File: src/rtl/nn_rb_pkg.sv
// Shared constants and state encoding for the NN readback sequencer.
package nn_rb_pkg;

  localparam int NUM_WORDS = 35;

  localparam logic [8:0] ADDR_LISTO   = 9'h000;
  localparam logic [8:0] ADDR_DATO    = 9'h004;
  localparam logic [8:0] ADDR_ERROR   = 9'h008;
  localparam logic [8:0] ADDR_ENTRADA = 9'h060;
  localparam logic [8:0] ADDR_LAST    = 9'h088;

  typedef enum logic [2:0] {
    IDLE      = 3'd0,
    PROC_RD   = 3'd1,
    DUMP_RD   = 3'd2,
    DUMP_WAIT = 3'd3,
    DONE      = 3'd4
  } rb_state_e;

  function automatic logic [8:0] word_addr(input logic [6:0] idx);
    return {idx, 2'b00};
  endfunction

endpackage

File: src/rtl/nn_rb_snapshot.sv
// Sticky result/error flags, result snapshot, and the one-deep pending
// capture used while a dump is streaming out the current snapshot.
module nn_rb_snapshot #(
  parameter int Width = 4
) (
  input  logic             clk,
  input  logic             reset_n,
  input  logic             listo,
  input  logic             error_in,
  input  logic [Width-1:0] dato_in,
  input  logic [Width-1:0] entrada_in,
  input  logic             clear_flags,
  input  logic             clr_listo_rd,
  input  logic             clr_err_rd,
  input  logic             dump_active,
  input  logic             apply_pending,
  output logic             listo_flag,
  output logic             err_flag,
  output logic [Width-1:0] snap_dato,
  output logic [Width-1:0] snap_entrada
);

  logic             pend_q;
  logic [Width-1:0] pend_dato_q;
  logic [Width-1:0] pend_entrada_q;
  logic             take_live;
  logic             take_pend;

  // A result arriving in the apply cycle is newer than anything pending.
  assign take_live = listo & (~dump_active | apply_pending);
  assign take_pend = apply_pending & pend_q & ~listo;

  always_ff @(posedge clk or negedge reset_n) begin
    if (!reset_n) begin
      listo_flag     <= 1'b0;
      err_flag       <= 1'b0;
      snap_dato      <= '0;
      snap_entrada   <= '0;
      pend_q         <= 1'b0;
      pend_dato_q    <= '0;
      pend_entrada_q <= '0;
    end else begin
      if (take_live || take_pend)
        listo_flag <= 1'b1;
      else if (clear_flags || clr_listo_rd)
        listo_flag <= 1'b0;

      if (error_in)
        err_flag <= 1'b1;
      else if (clear_flags || clr_err_rd)
        err_flag <= 1'b0;

      if (take_live) begin
        snap_dato    <= dato_in;
        snap_entrada <= entrada_in;
      end else if (take_pend) begin
        snap_dato    <= pend_dato_q;
        snap_entrada <= pend_entrada_q;
      end

      if (apply_pending) begin
        pend_q <= 1'b0;
      end else if (listo && dump_active) begin
        pend_q         <= 1'b1;
        pend_dato_q    <= dato_in;
        pend_entrada_q <= entrada_in;
      end
    end
  end

endmodule

File: src/rtl/nn_readback_sequencer.sv
// Readback sequencer: serves processor reads and full-map dumps from the
// register bank. Define NN_RB_CLEAR_ON_READ_EN for clear-on-read flags.
module nn_readback_sequencer
  import nn_rb_pkg::*;
#(
  parameter int Width    = 4,
  parameter int NumWords = NUM_WORDS
) (
  input  logic             clk,
  input  logic             reset_n,
  input  logic             Listo,
  input  logic             ErrorIn,
  input  logic [Width-1:0] DatoIn,
  input  logic [Width-1:0] EntradaIn,
  input  logic             ClearFlags,
  input  logic             RdReq,
  input  logic [8:0]       RdAddr,
  output logic [Width-1:0] RdData,
  output logic             RdValid,
  input  logic             DumpStart,
  output logic             DumpValid,
  input  logic             DumpReady,
  output logic [8:0]       DumpAddr,
  output logic [Width-1:0] DumpData,
  output logic             DumpDone,
  output logic             Busy,
  output logic             BankRead,
  output logic [8:0]       BankAddr,
  output logic             BankListo,
  output logic             BankError,
  output logic [Width-1:0] BankDato,
  output logic [Width-1:0] BankEntrada,
  input  logic [Width-1:0] BankData
);

  rb_state_e  state, state_nxt;
  logic [8:0] rd_addr_q;
  logic [6:0] idx_q;
  logic       dump_active_q;
  logic       rd_go;
  logic       hs;
  logic       last;
  logic       clr_listo_rd;
  logic       clr_err_rd;

  // RdReq is still held during the RdValid cycle; don't re-launch on it.
  assign rd_go = RdReq & ~RdValid;
  assign hs    = (state == DUMP_WAIT) & DumpReady;
  assign last  = (idx_q == 7'(NumWords - 1));

  always_ff @(posedge clk or negedge reset_n) begin
    if (!reset_n) state <= IDLE;
    else          state <= state_nxt;
  end

  always_comb begin
    state_nxt = state;
    case (state)
      IDLE: begin
        if (rd_go)          state_nxt = PROC_RD;
        else if (DumpStart) state_nxt = DUMP_RD;
      end
      PROC_RD:   state_nxt = dump_active_q ? DUMP_RD : IDLE;
      DUMP_RD:   state_nxt = DUMP_WAIT;
      DUMP_WAIT: begin
        if (hs) begin
          if (last)       state_nxt = DONE;
          else if (rd_go) state_nxt = PROC_RD;
          else            state_nxt = DUMP_RD;
        end
      end
      DONE:      state_nxt = IDLE;
      default:   state_nxt = IDLE;
    endcase
  end

  always_comb begin
    BankRead  = 1'b0;
    BankAddr  = '0;
    DumpValid = 1'b0;
    DumpDone  = 1'b0;
    Busy      = (state != IDLE);
    case (state)
      PROC_RD: begin
        BankRead = 1'b1;
        BankAddr = rd_addr_q;
      end
      DUMP_RD: begin
        BankRead = 1'b1;
        BankAddr = word_addr(idx_q);
      end
      DUMP_WAIT: DumpValid = 1'b1;
      DONE:      DumpDone  = 1'b1;
      default: ;
    endcase
  end

  always_ff @(posedge clk or negedge reset_n) begin
    if (!reset_n) begin
      RdData        <= '0;
      RdValid       <= 1'b0;
      DumpAddr      <= '0;
      DumpData      <= '0;
      rd_addr_q     <= '0;
      idx_q         <= '0;
      dump_active_q <= 1'b0;
    end else begin
      RdValid <= (state == PROC_RD);
      if (state == PROC_RD) RdData <= BankData;
      if (state == DUMP_RD) begin
        DumpData <= BankData;
        DumpAddr <= word_addr(idx_q);
      end
      if (state != PROC_RD && state_nxt == PROC_RD) rd_addr_q <= RdAddr;
      if (state == IDLE && !rd_go && DumpStart) begin
        dump_active_q <= 1'b1;
        idx_q         <= '0;
      end
      if (hs && !last) idx_q <= idx_q + 7'd1;
      if (state == DONE) begin
        dump_active_q <= 1'b0;
        idx_q         <= '0;
      end
    end
  end

`ifdef NN_RB_CLEAR_ON_READ_EN
  assign clr_listo_rd = (state == PROC_RD) && (rd_addr_q == ADDR_LISTO);
  assign clr_err_rd   = (state == PROC_RD) && (rd_addr_q == ADDR_ERROR);
`else
  assign clr_listo_rd = 1'b0;
  assign clr_err_rd   = 1'b0;
`endif

  nn_rb_snapshot #(.Width(Width)) u_snapshot (
    .clk           (clk),
    .reset_n       (reset_n),
    .listo         (Listo),
    .error_in      (ErrorIn),
    .dato_in       (DatoIn),
    .entrada_in    (EntradaIn),
    .clear_flags   (ClearFlags),
    .clr_listo_rd  (clr_listo_rd),
    .clr_err_rd    (clr_err_rd),
    .dump_active   (dump_active_q),
    .apply_pending (state == DONE),
    .listo_flag    (BankListo),
    .err_flag      (BankError),
    .snap_dato     (BankDato),
    .snap_entrada  (BankEntrada)
  );

endmodule

File: config.mk
export PLATFORM = ihp-sg13g2
export DESIGN_NAME = nn_readback_sequencer
export DESIGN_NICKNAME = d
export VERILOG_FILES = /design/src/rtl/nn_rb_pkg.sv /design/src/rtl/nn_rb_snapshot.sv /design/src/rtl/nn_readback_sequencer.sv
export SDC_FILE = /design/constraint.sdc
export NUM_CORES = 1
export LEC_CHECK = 0
export BUFFER_PORTS_ARGS = -buffer_cell sg13g2_buf_4
export CAP_MARGIN = 20
export CELL_PAD_IN_SITES_DETAIL_PLACEMENT = 2
export CELL_PAD_IN_SITES_GLOBAL_PLACEMENT = 2
export CORE_MARGIN = 20
export CORE_UTILIZATION = 33
export DETAILED_ROUTE_END_ITERATION = 12
export PLACE_DENSITY = 0.78
export SYNTH_ARGS = -nofsm -noshare
export SYNTH_HDL_FRONTEND = slang
export SYNTH_HIERARCHICAL = 1
export SYNTH_SLANG_ARGS = --single-unit
File: constraint.sdc
create_clock -name clk -period 1.3 [get_ports clk]
set_input_delay 0.26 -clock clk [delete_from_list [all_inputs] [get_ports clk]]
set_output_delay 0.26 -clock clk [all_outputs]
set_load 0.01 [all_outputs]
* Word-level counts from Yosys, hierarchy flattened
Index checks and enable logic that the tools add are counted.
Word-level totals: register bits 55, latch bits 0, bits in writable memories 0, memory bits (read-only) 0, input port bits 29, output and inout bits 41, word-level logic and storage cells 76, memories kept 0
Operators by class: add/sub/neg operators 1, $mul 0, div/mod/pow operators 0, magnitude comparators 0, equality and inequality tests 7, shift-type cells 0, multiplexer cells 25, bitwise logic cells 10, reduce and logical (&&, ||, !) cells 18
Operators with widths (number):
- $mux W7 | 3
- $pmux W9 S2 | 1
- $mux W4 | 4
- $mux W3 | 4
- $pmux W3 S4 | 1
- $mux W1 | 10
- $reduce_bool A2 Y1 | 5
- $add A7 B1 Y7 const B | 1
- $eq A7 B6 Y1 const B | 1
- $eq A3 B1 Y1 const B | 2
- $eq A3 B2 Y1 const B | 2
- $reduce_bool A3 Y1 | 2
- $and A1 B1 Y1 | 5
- $logic_and A1 B1 Y1 | 5
- $mux W2 | 2
- $not A1 Y1 | 4
- $eq A3 B3 Y1 const B | 1
- $logic_not A3 Y1 | 1
- $ne A3 B1 Y1 const B | 1
- $logic_not A1 Y1 | 2
- $reduce_and A2 Y1 | 1
- $reduce_or A2 Y1 | 1
- $logic_or A1 B1 Y1 | 1
- $or A1 B1 Y1 | 1

* Logic depth before layout (Yosys ltp)
Gate-level depths: netlist of run 1.
depth after elaboration 8, gate-level depth with buffers 6, gate-level depth less buffers 5

* By module
Netlist of run 1, hierarchy kept.
By module, submodules not included:
- nn_readback_sequencer | times used 1, cells an instance 147, area an instance 3009.8 um2, seq. area each 1763.6 um2
- nn_rb_snapshot | times used 1, cells an instance 56, area an instance 1480.6 um2, seq. area each 930.8 um2

* Worst setup path after synthesis of run 1
Ideal clock, no wire load.
kind flip-flop to flip-flop, start register state[2], end register rd_addr_q[2], library setup time 0.122 ns, arrival time 1.123 ns, data required time 1.178 ns, setup slack 0.056 ns, stages on the path, launching flop included 7, buffers on the path 1, clock period less this slack 1.244 ns, cell sequence dfrbpq_1 > nand3b_1 > nor2_2 > nand3_1 > a221oi_1 > buf_4 > mux2_1
Between the ends: longest elaborated chain between the ends 6, elaborated cells on any way between the ends 12, classes of those cells eq/ne: 5; mux: 4; bitwise: 1; reduce/logical: 2
RTL lines:
- start: declaration | RTL line nn_readback_sequencer.sv:36 | rb_state_e state, state_nxt;
- start signal: assignment | RTL line nn_readback_sequencer.sv:53 | else state <= state_nxt;
- $eq A3 B2 Y1 | RTL line nn_readback_sequencer.sv:48, nn_readback_sequencer.sv:58
- $and A1 B1 Y1 | RTL line nn_readback_sequencer.sv:48 | assign hs = (state == DUMP_WAIT) & DumpReady;
- $mux W3 | RTL line nn_readback_sequencer.sv:66 | if (hs) begin
- $pmux W3 S4 | RTL line nn_readback_sequencer.sv:58 | case (state)
- $eq A3 B1 Y1 | RTL line nn_readback_sequencer.sv:114 | if (state != PROC_RD && state_nxt == PROC_RD) rd_addr_q <= RdAddr;
- $logic_and A1 B1 Y1 * | RTL line nn_readback_sequencer.sv:114
- end signal: assignment | RTL line nn_readback_sequencer.sv:114
- end: declaration | RTL line nn_readback_sequencer.sv:37 | logic [8:0] rd_addr_q;
Every way passes the cells marked *; elsewhere a longest branch is shown, timed or not. A chain may end at the register's enable or synchronous reset.

* Worst setup path after layout of run 1
start register state[0], end register rd_addr_q[7]
The elaborated chain is that of the path after synthesis.

==> summary.md, run 1 <==
| Metric | Value |
|---|---|
| Number of fill cells in the layout | 817 |
| Syn. warnings | 4 |
| Leak Pwr | 481 nW |
| Starting Density | 34.1% |
| 1st-pass router iterations | 4 |
| Clock Path Buffers | 2 |
| Overall die width | 157 microns |
| Vias | 1901 |
| Clock latency on the worst-skew pair | 230 ps |
| Clk pin slew, worst setup/hold paths | 50 ps |
| Max-fanout violation count | 0 |
| Reported max-cap violation count | 0 |
| Area of the mapped netlist | 4490 sq um |
| TritonCTS clock tree | done |
| Maximum VDD drop | 9.55 mV |
| DRC Markers | 0 |
| Synth-to-layout area growth | 35.2% |
| RSZ-0062 raised after global routing | true |
| WL Metal3 | 4.38 mm |
| Detailed-route vias per instance | 5.81 |
| Minimum clock period | 1270 ps |
| Register bit total from synthesis | 55 |
| Final Hold Vio Count | 0 |
| Initial antenna violation count | 0 |
| Post-Syn Area per Cell | 22.1 sq um |
| Final Skew | 6.88 ps |
| Antenna viol nets, final | 0 |
| Std-Cell Rows | 30 |
| Root buffer cell | buf_4 |
| Die Y | 157 microns |
| Cts bufs inserted | 9 |
| Most frequent cells in the layout | 75 x buf_4, 52 x dfrbpq_1, 52 x mux2_1 |
| Final setup fails | 0 |
| Pwr per Cell Area | 1030 nW/um^2 |
| Largest net degree at the start of global routing | 9 |
| Tapcells | 0 |
| R2R Setup Slk | 30 ps |
| Metal2 wire length | 5.39 mm |
| # hold bufs at CTS | 0 |
| Final slew viol count | 0 |
| Status | finished clean |
| Port-buffer cells | 67 |
| Nets | 357 |
| CTS sink cnt | 55 |
| Share of cells above drive strength 1 | 30.0% |
| Cells after DPL | 307 |
| Netlist cell types | 26 |
| Overall Power | 0.00625 W |
| I/O Pins | 70 |
| Post-detail-place hpwl | 7.93 mm |
| Die area | 24500 sq um |
| Total GRT Usage | 5.57% |
| Rel. slew slack | 90.3% |
| GP Congestion | 0.534 |
| H-tree levels | 3 |
| Commonest non-fill, non-tap cell in the layout | buf_4 |
| Drt total wl | 9.85 mm |
| HP Class | primary input to flip-flop |
| Fin crit share | 98.0% |
| WP data required | 1420 ps |
| Sequential area share after synthesis | 60.0% |
| First-iteration detailed-routing DRC count | 49 |
| Fmax achieved | 785 MHz |
| Final non-filler cell total | 327 |
| Ant diodes | 0 |
| Floorplan core area | 13200 sq um |
| Ys flop type | dfrbpq_1 |
| Least-Margin Pin Slew | 244 ps |
| Routed length per instance | 30.1 microns |
| Vias in the first global route | 2173 |
| Type of the worst setup path | flip-flop to flip-flop |
| First-pass GRT wire length | 15.0 mm |
| Startpoint types | flip-flop |
| Metal4 Wirelength | 75 microns |
| Overflow after GRT | 0 |
| Max FO, Critical Path | 8 |
| Crit end category | flip-flop |
| Synth Instances | 203 |
| Arrival time worst endpoint | 1400 ps |
[flip-flops by register name, summed over array words and instances, names as in the netlist, 3 cells and up]
| name | flops |
|---|---|
| u_snapshot/snap_dato | 4 |
| RdData | 4 |
| rd_addr_q | 9 |
| u_snapshot/pend_entrada_q | 4 |
| u_snapshot/pend_dato_q | 4 |
| DumpData | 4 |
| DumpAddr | 7 |
| u_snapshot/snap_entrada | 4 |
| idx_q | 7 |
| state | 3 |
[routing by layer]
metal / share of wire (%) / vias up / GRT usage [%]
Metal1: - / 1001 / -
Metal2: 55 / 886 / 14.1
Metal3: 45 / 14 / 8.79
Metal4: 0.76 / 0 / 0
Metal5: 0 / - / 0
[power breakdown]
part           internal (W)  switching, W  total [W]
combinational       0.00135      0.000867    0.00222
sequential          0.00318      0.000244    0.00342
clock              0.000258      0.000352   0.000611
[path summary, 6_finish.rpt]
| check | startpoint | endpoint | cells past startpoint |
|---|---|---|---|
| setup / recovery | state[0] | rd_addr_q[7] | 8 |
| hold / removal | ErrorIn | u_snapshot/err_flag | 2 |
| setup reg to reg | state[0] | rd_addr_q[7] | 8 |
| hold reg to reg | u_snapshot/pend_q | u_snapshot/pend_q | 2 |
| max in group asynchronous | reset_n | RdData[2] | 3 |
| min in group asynchronous | reset_n | rd_addr_q[1] | 1 |
[critical path, stage by stage, from the launching register on]
cell,delay (ps)
dfrbpq_2,220
buf_1,80
nand3b_1,120
nor2_2,70
nand3_1,120
a221oi_1,180
buf_2,130
buf_8,90
mux2_1,160
[logic make-up after synthesis]
group,share of synthesized area (%)
mux,21.0
simple gates,9.62
compound gates,5.21
flops,60.0
xor+xnor,0.647
buf+inv,3.35
other cells,0.162
[synthesized netlist by cell type (3+ instances only)]
master    number  share of area [%]
inv_1         15                1.8
nand3_1        6                1.2
a21oi_1        3               0.61
nand3b_1       3               0.85
a22oi_1        8                1.9
buf_1          5               0.81
nand2_1        6               0.97
or2_1          3               0.61
nor2_1         8                1.3
nand4_1        3               0.73
mux2_1        52                 21
nor3_1         3               0.61
and2_1         7                1.4
a21o_1         4                1.1
o21ai_1        6                1.2
dfrbpq_1      55                 60
nor2b_1        4               0.81
[final cells by class]
| cell class | instances | area (sq um) | area share (%) |
|---|---|---|---|
| clock inverter | 1 | 5.44 | 0.0896 |
| timing repair buffer | 119 | 1470 | 24.2 |
| sequential | 55 | 2700 | 44.5 |
| multi-input combinational | 124 | 1650 | 27.2 |
| clock buffer | 9 | 131 | 2.15 |
| tie | 4 | 29.0 | 0.478 |
| inverter | 15 | 83.5 | 1.37 |
[timing repair]
| item | in CTS | in global routing |
|---|---|---|
| setup buffers | 4 | 6 |
| pin swaps | 2 | 4 |
| setup endpoints to repair | 10 | 18 |
| resized for setup | 6 | 6 |
[per-stage QoR]
stage          util (%)  setup WS, ps  area [sq um]  hold WS, ps  TNS [ps]
2_1_floorplan         -          55.7          4510          278         0
4_1_cts            45.6          13.6          6000          178         0
5_1_grt            46.1         -36.9          6070          165      -266
3_3_place_gp       44.2         -36.8          5820          291      -291
3_5_place_dp       44.2         -72.8          5820          301      -526
6_report           46.1          26.4          6070          186         0
Power figures use the tool's default switching activity.
==> inputs of run 2 (changes only) <==
--- a/config.mk
+++ b/config.mk
@@ -5,14 +5,15 @@
 export SDC_FILE = /design/constraint.sdc
 export NUM_CORES = 1
 export LEC_CHECK = 0
-export BUFFER_PORTS_ARGS = -buffer_cell sg13g2_buf_4
 export CAP_MARGIN = 20
 export CELL_PAD_IN_SITES_DETAIL_PLACEMENT = 2
 export CELL_PAD_IN_SITES_GLOBAL_PLACEMENT = 2
 export CORE_MARGIN = 20
-export CORE_UTILIZATION = 33
+export CORE_UTILIZATION = 38
 export DETAILED_ROUTE_END_ITERATION = 12
+export DONT_BUFFER_PORTS = 1
 export PLACE_DENSITY = 0.78
+export RECOVER_POWER = 100
 export SYNTH_ARGS = -nofsm -noshare
 export SYNTH_HDL_FRONTEND = slang
 export SYNTH_HIERARCHICAL = 1
==> summary.md, run 2 (synthesis results as in run 1) <==
| Metric | Value |
|---|---|
| TritonCTS clock tree | done |
| First-pass GRT wire length | 13.2 mm |
| Number of fill cells in the layout | 709 |
| Metal2 wire length | 4.90 mm |
| WP data required | 1410 ps |
| Overall Power | 0.00562 W |
| I/O Pins | 70 |
| Fin crit share | 97.2% |
| Clock Path Buffers | 2 |
| Maximum VDD drop | 7.30 mV |
| Final setup fails | 0 |
| Max FO, Critical Path | 8 |
| Startpoint types | flip-flop |
| Minimum clock period | 1260 ps |
| Biggest regs | rd_addr_q x9, DumpAddr x7, idx_q x7 |
| Leak Pwr | 428 nW |
| Overall die width | 149 microns |
| Final Skew | 7.57 ps |
| Final Hold Vio Count | 0 |
| Nets | 280 |
| Fmax achieved | 792 MHz |
| CTS sink cnt | 55 |
| Status | finished clean |
| Floorplan core area | 11500 sq um |
| WL Metal3 | 4.00 mm |
| Ant diodes | 0 |
| Type of the worst setup path | flip-flop to flip-flop |
| Die Y | 149 microns |
| Drt total wl | 8.93 mm |
| Vias in the first global route | 1783 |
| FF/Latch Area | 2700 sq um |
| Rel. slew slack | 91.3% |
| Area of the multi-input gates | 1660 sq um |
| Largest register by flop count | rd_addr_q |
| Post-detail-place hpwl | 6.81 mm |
| Share of cells above drive strength 1 | 12.0% |
| Final slew viol count | 0 |
| Port-buffer cells | 0 |
| Clk pin slew, worst setup/hold paths | 50 ps |
| Cells after DPL | 227 |
| Vias | 1611 |
| DRC Markers | 0 |
| Starting Density | 39.1% |
| Total GRT Usage | 5.54% |
| Detailed-route vias per instance | 6.44 |
| Die area | 22100 sq um |
| GP Congestion | 0.537 |
| RSZ-0062 raised after global routing | true |
| Clock latency on the worst-skew pair | 230 ps |
| Arrival time worst endpoint | 1380 ps |
| Largest register FFs | 9 |
| Final non-filler cell total | 250 |
| Cts bufs inserted | 9 |
| Most frequent cells in the layout | 52 x dfrbpq_1, 52 x mux2_1, 34 x buf_1 |
| Pwr per Cell Area | 1120 nW/um^2 |
| Synth-to-layout area growth | 11.3% |
| Largest net degree at the start of global routing | 56 |
| Pre-CTS setup slack | -57.5 ps |
| First-iteration detailed-routing DRC count | 61 |
| Overflow after GRT | 0 |
| 1st-pass router iterations | 4 |
| Root buffer cell | buf_4 |
| Crit end category | flip-flop |
| Metal4 Wirelength | 21 microns |
| Reported max-cap violation count | 0 |
| Std-Cell Rows | 28 |
| Max-fanout violation count | 0 |
| Routed length per instance | 35.7 microns |
| Least-Margin Pin Slew | 217 ps |
| HP Class | primary input to flip-flop |
| PnR worst setup slack | 36.9 ps |
| Initial antenna violation count | 0 |
| H-tree levels | 3 |
| Antenna viol nets, final | 0 |
| Tapcells | 0 |
| TNS Setup | 0 ps |
## run 2: per-layer routing
metal / vias to the layer above / part of all wire [%] / track usage (%)
Metal5: - / 0 / 0
Metal3: 9 / 45 / 8.87
Metal2: 756 / 55 / 13.9
Metal4: 0 / 0.24 / 0
Metal1: 846 / - / -
## run 2: worst paths after layout
| path | start | endpoint | slack, ps | cells past startpoint |
|---|---|---|---|---|
| min in group asynchronous | reset_n | u_snapshot/pend_dato_q[3] | 130 | 0 |
| max in group asynchronous | reset_n | rd_addr_q[1] | 1130 | 0 |
| worst min register to register | dump_active_q | dump_active_q | 310 | 2 |
| worst max-delay path | state[0] | rd_addr_q[4] | 40 | 6 |
| worst min-delay path | ErrorIn | u_snapshot/err_flag | 120 | 1 |
| worst max register to register | state[0] | rd_addr_q[4] | 40 | 6 |
## run 2: layout make-up
class	instances	share of cell area [%]
Tie cell	4	0.581
Inverter	15	1.78
Timing Repair Buffer	42	7.66
Multi-Input combinational cell	124	33.2
Clock inverter	1	0.109
Sequential cell	55	54.0
Clock buffer	9	2.61
## run 2: power breakdown
| group | internal [W] | switching [W] |
|---|---|---|
| registers | 0.00318 | 0.000331 |
| clock network | 0.000258 | 0.000341 |
| logic | 0.000855 | 0.000651 |
## run 2: per-stage QoR
step	instance area, sq um	hold WS [ps]	utilization (%)
2_1_floorplan	4510	278	-
3_3_place_gp	4690	289	40.9
3_5_place_dp	4690	302	40.9
4_1_cts	4900	104	42.7
5_1_grt	5000	89.7	43.5
6_report	5000	116	43.5
## run 2: timing repair
| item | CTS | global route |
|---|---|---|
| endpoints found under the setup margin | 19 | 24 |
| setup buffers | 4 | 9 |
| endpoints found under the hold margin | 0 | 0 |
| hold buffers | 0 | 0 |
| gates resized for setup | 9 | 10 |
| pin swaps | 4 | 5 |
## run 2: worst max-delay path, stage by stage (launching register included)
cell      delay, ps
dfrbpq_2        220
nand3b_1        140
nor2_2           90
nand3_1         110
a221oi_1        230
buf_4           190
mux2_1          170
==> inputs of run 3 (changes only) <==
--- a/config.mk
+++ b/config.mk
@@ -13,7 +13,6 @@
 export DETAILED_ROUTE_END_ITERATION = 12
 export DONT_BUFFER_PORTS = 1
 export PLACE_DENSITY = 0.78
-export RECOVER_POWER = 100
 export SYNTH_ARGS = -nofsm -noshare
 export SYNTH_HDL_FRONTEND = slang
 export SYNTH_HIERARCHICAL = 1
==> summary.md, run 3 (synthesis results as in run 1) <==
| Metric | Value |
|---|---|
| Max FO, Critical Path | 8 |
| Die Y | 149 microns |
| Overall die width | 149 microns |
| Rel. slew slack | 91.3% |
| Most frequent cells in the layout | 52 x dfrbpq_1, 52 x mux2_1, 34 x buf_1 |
| GP Congestion | 0.537 |
| FF/Latch Area | 2700 sq um |
| Initial antenna violation count | 0 |
| Final setup fails | 0 |
| Switch share | 23.6% |
| First-pass GRT wire length | 13.2 mm |
| WP data required | 1410 ps |
| Final slew viol count | 0 |
| Tapcells | 0 |
| Final Hold Vio Count | 0 |
| Max-fanout violation count | 0 |
| Largest net degree at the start of global routing | 56 |
| Cell Int Power | 0.00429 W |
| HP Class | primary input to flip-flop |
| Maximum VDD drop | 7.30 mV |
| Detailed-route vias per instance | 6.44 |
| DRC Markers | 0 |
| Drt total wl | 8.93 mm |
| Routed length per instance | 35.7 microns |
| Overflow after GRT | 0 |
| Pwr per Cell Area | 1120 nW/um^2 |
| CTS sink cnt | 55 |
| Die area | 22100 sq um |
| Area of the multi-input gates | 1660 sq um |
| Largest register FFs | 9 |
| Clock Path Buffers | 2 |
| H-tree levels | 3 |
| Critical path's slowest cell | a221oi_1 |
| Pre-CTS setup slack | -57.5 ps |
| Reported max-cap violation count | 0 |
| Fin crit share | 97.2% |
| Antenna viol nets, final | 0 |
| Total GRT Usage | 5.54% |
| Buf/Inv on CP | 1 |
| Vias | 1611 |
| Synth-to-layout area growth | 11.3% |
| Biggest regs | rd_addr_q x9, DumpAddr x7, idx_q x7 |
| CP max stage delay | 230 ps |
| Cts bufs inserted | 9 |
| Clk pin slew, worst setup/hold paths | 50 ps |
| Vias in the first global route | 1783 |
| Arrival time worst endpoint | 1380 ps |
| Final Skew | 7.58 ps |
| 1st-pass router iterations | 4 |
| Share of cells above drive strength 1 | 12.4% |
| First-iteration detailed-routing DRC count | 61 |
| I/O Pins | 70 |
| Critical-path cell list | nand3b_1, nor2_2, nand3_1, a221oi_1, buf_4, mux2_1 |
| Std-Cell Rows | 28 |
| Reg power frac | 62.5% |
| TNS Setup | 0 ps |
| Type of the worst setup path | flip-flop to flip-flop |
| Starting Density | 39.1% |
| Status | finished clean |
| Root buffer cell | buf_4 |
| Nets | 280 |
| Clock Power Share | 10.7% |
| Ant diodes | 0 |
| Least-Margin Pin Slew | 217 ps |
| Floorplan core area | 11500 sq um |
| Leak Pwr | 429 nW |
| Minimum clock period | 1260 ps |
| Switching power | 0.00132 W |
| RSZ-0062 raised after global routing | true |
| Crit end category | flip-flop |
| Fmax achieved | 792 MHz |
| Startpoint types | flip-flop |
| CP top delay family | simple AND/OR/NAND/NOR gates |
| TritonCTS clock tree | done |
| PnR worst setup slack | 36.9 ps |
| Combinational power share | 26.8% |
| Largest register by flop count | rd_addr_q |
| Clock latency on the worst-skew pair | 230 ps |
| Post-detail-place hpwl | 6.81 mm |
| Port-buffer cells | 0 |
| Number of fill cells in the layout | 708 |
==> run 3: cell count changes in the layout (fill, tap and decap cells not counted) <==
cell	previous run	this run
and2_1	7	6
and2_2	0	1
==> run 3: power by group through the flow <==
| stage | sequential [W] | clock (W) | combinational, W |
|---|---|---|---|
| finish | 0.00351 | 0.000599 | 0.00151 |
| global placement | 0.00355 | 0 | 0.00133 |
| floorplan | 0.00346 | 0 | 0.00102 |
| CTS | 0.00354 | 0.000628 | 0.00144 |
| detailed placement | 0.00356 | 0 | 0.00138 |
| global route | 0.00357 | 0.000679 | 0.00167 |
==> run 3: repair_timing <==
action,CTS,global route
setup buffers,4,9
hold buffers,0,0
resized for setup,9,10
cloned,0,0
pin swaps,4,5
endpoints found under the setup margin,19,24
==> run 3: cell type report <==
type / count / area share, %
repair buffers: 42 / 7.66
clock buffers: 9 / 2.61
clock inverters: 1 / 0.109
flip-flops and latches: 55 / 54.0
tie cells: 4 / 0.581
multi-input cells: 124 / 33.2
inverters: 15 / 1.78
==> run 3: path summary, 6_finish.rpt <==
kind	start	to	slack, ps	cells past startpoint
worst min-delay path	ErrorIn	u_snapshot/err_flag	120	1
min in group asynchronous	reset_n	u_snapshot/pend_dato_q[3]	130	0
worst min register to register	dump_active_q	dump_active_q	310	2
max in group asynchronous	reset_n	rd_addr_q[1]	1130	0
worst max register to register	state[0]	rd_addr_q[4]	40	6
worst max-delay path	state[0]	rd_addr_q[4]	40	6
==> run 3: per-stage QoR <==
stage                     hold WS, ps  instances  power (W)  utilization [%]  instance area [sq um]
after floorplan                   278        206    0.00448                -                   4510
after global placement            289        227    0.00487             40.9                   4690
after detailed placement          302        227    0.00494             40.9                   4690
after CTS                         104        241    0.00560             42.7                   4900
after global routing             89.7        250    0.00592             43.5                   5000
final                             116        250    0.00562             43.5                   5000
==> run 3: worst reg2reg max path, delay by kind of cell (launching register included) <==
| family | cells | stage delay, ps |
|---|---|---|
| compound gates | 1 | 230 |
| buf+inv | 1 | 190 |
| flops | 1 | 220 |
| mux | 1 | 170 |
| simple gates | 3 | 340 |
==> run 3: metal layers <==
metal | GRT usage (%) | up-vias | routed length [microns]
Metal5 | 0 | - | 0
Metal4 | 0 | 0 | 21
Metal3 | 8.87 | 9 | 4000
Metal1 | - | 846 | -
Metal2 | 13.9 | 756 | 4900
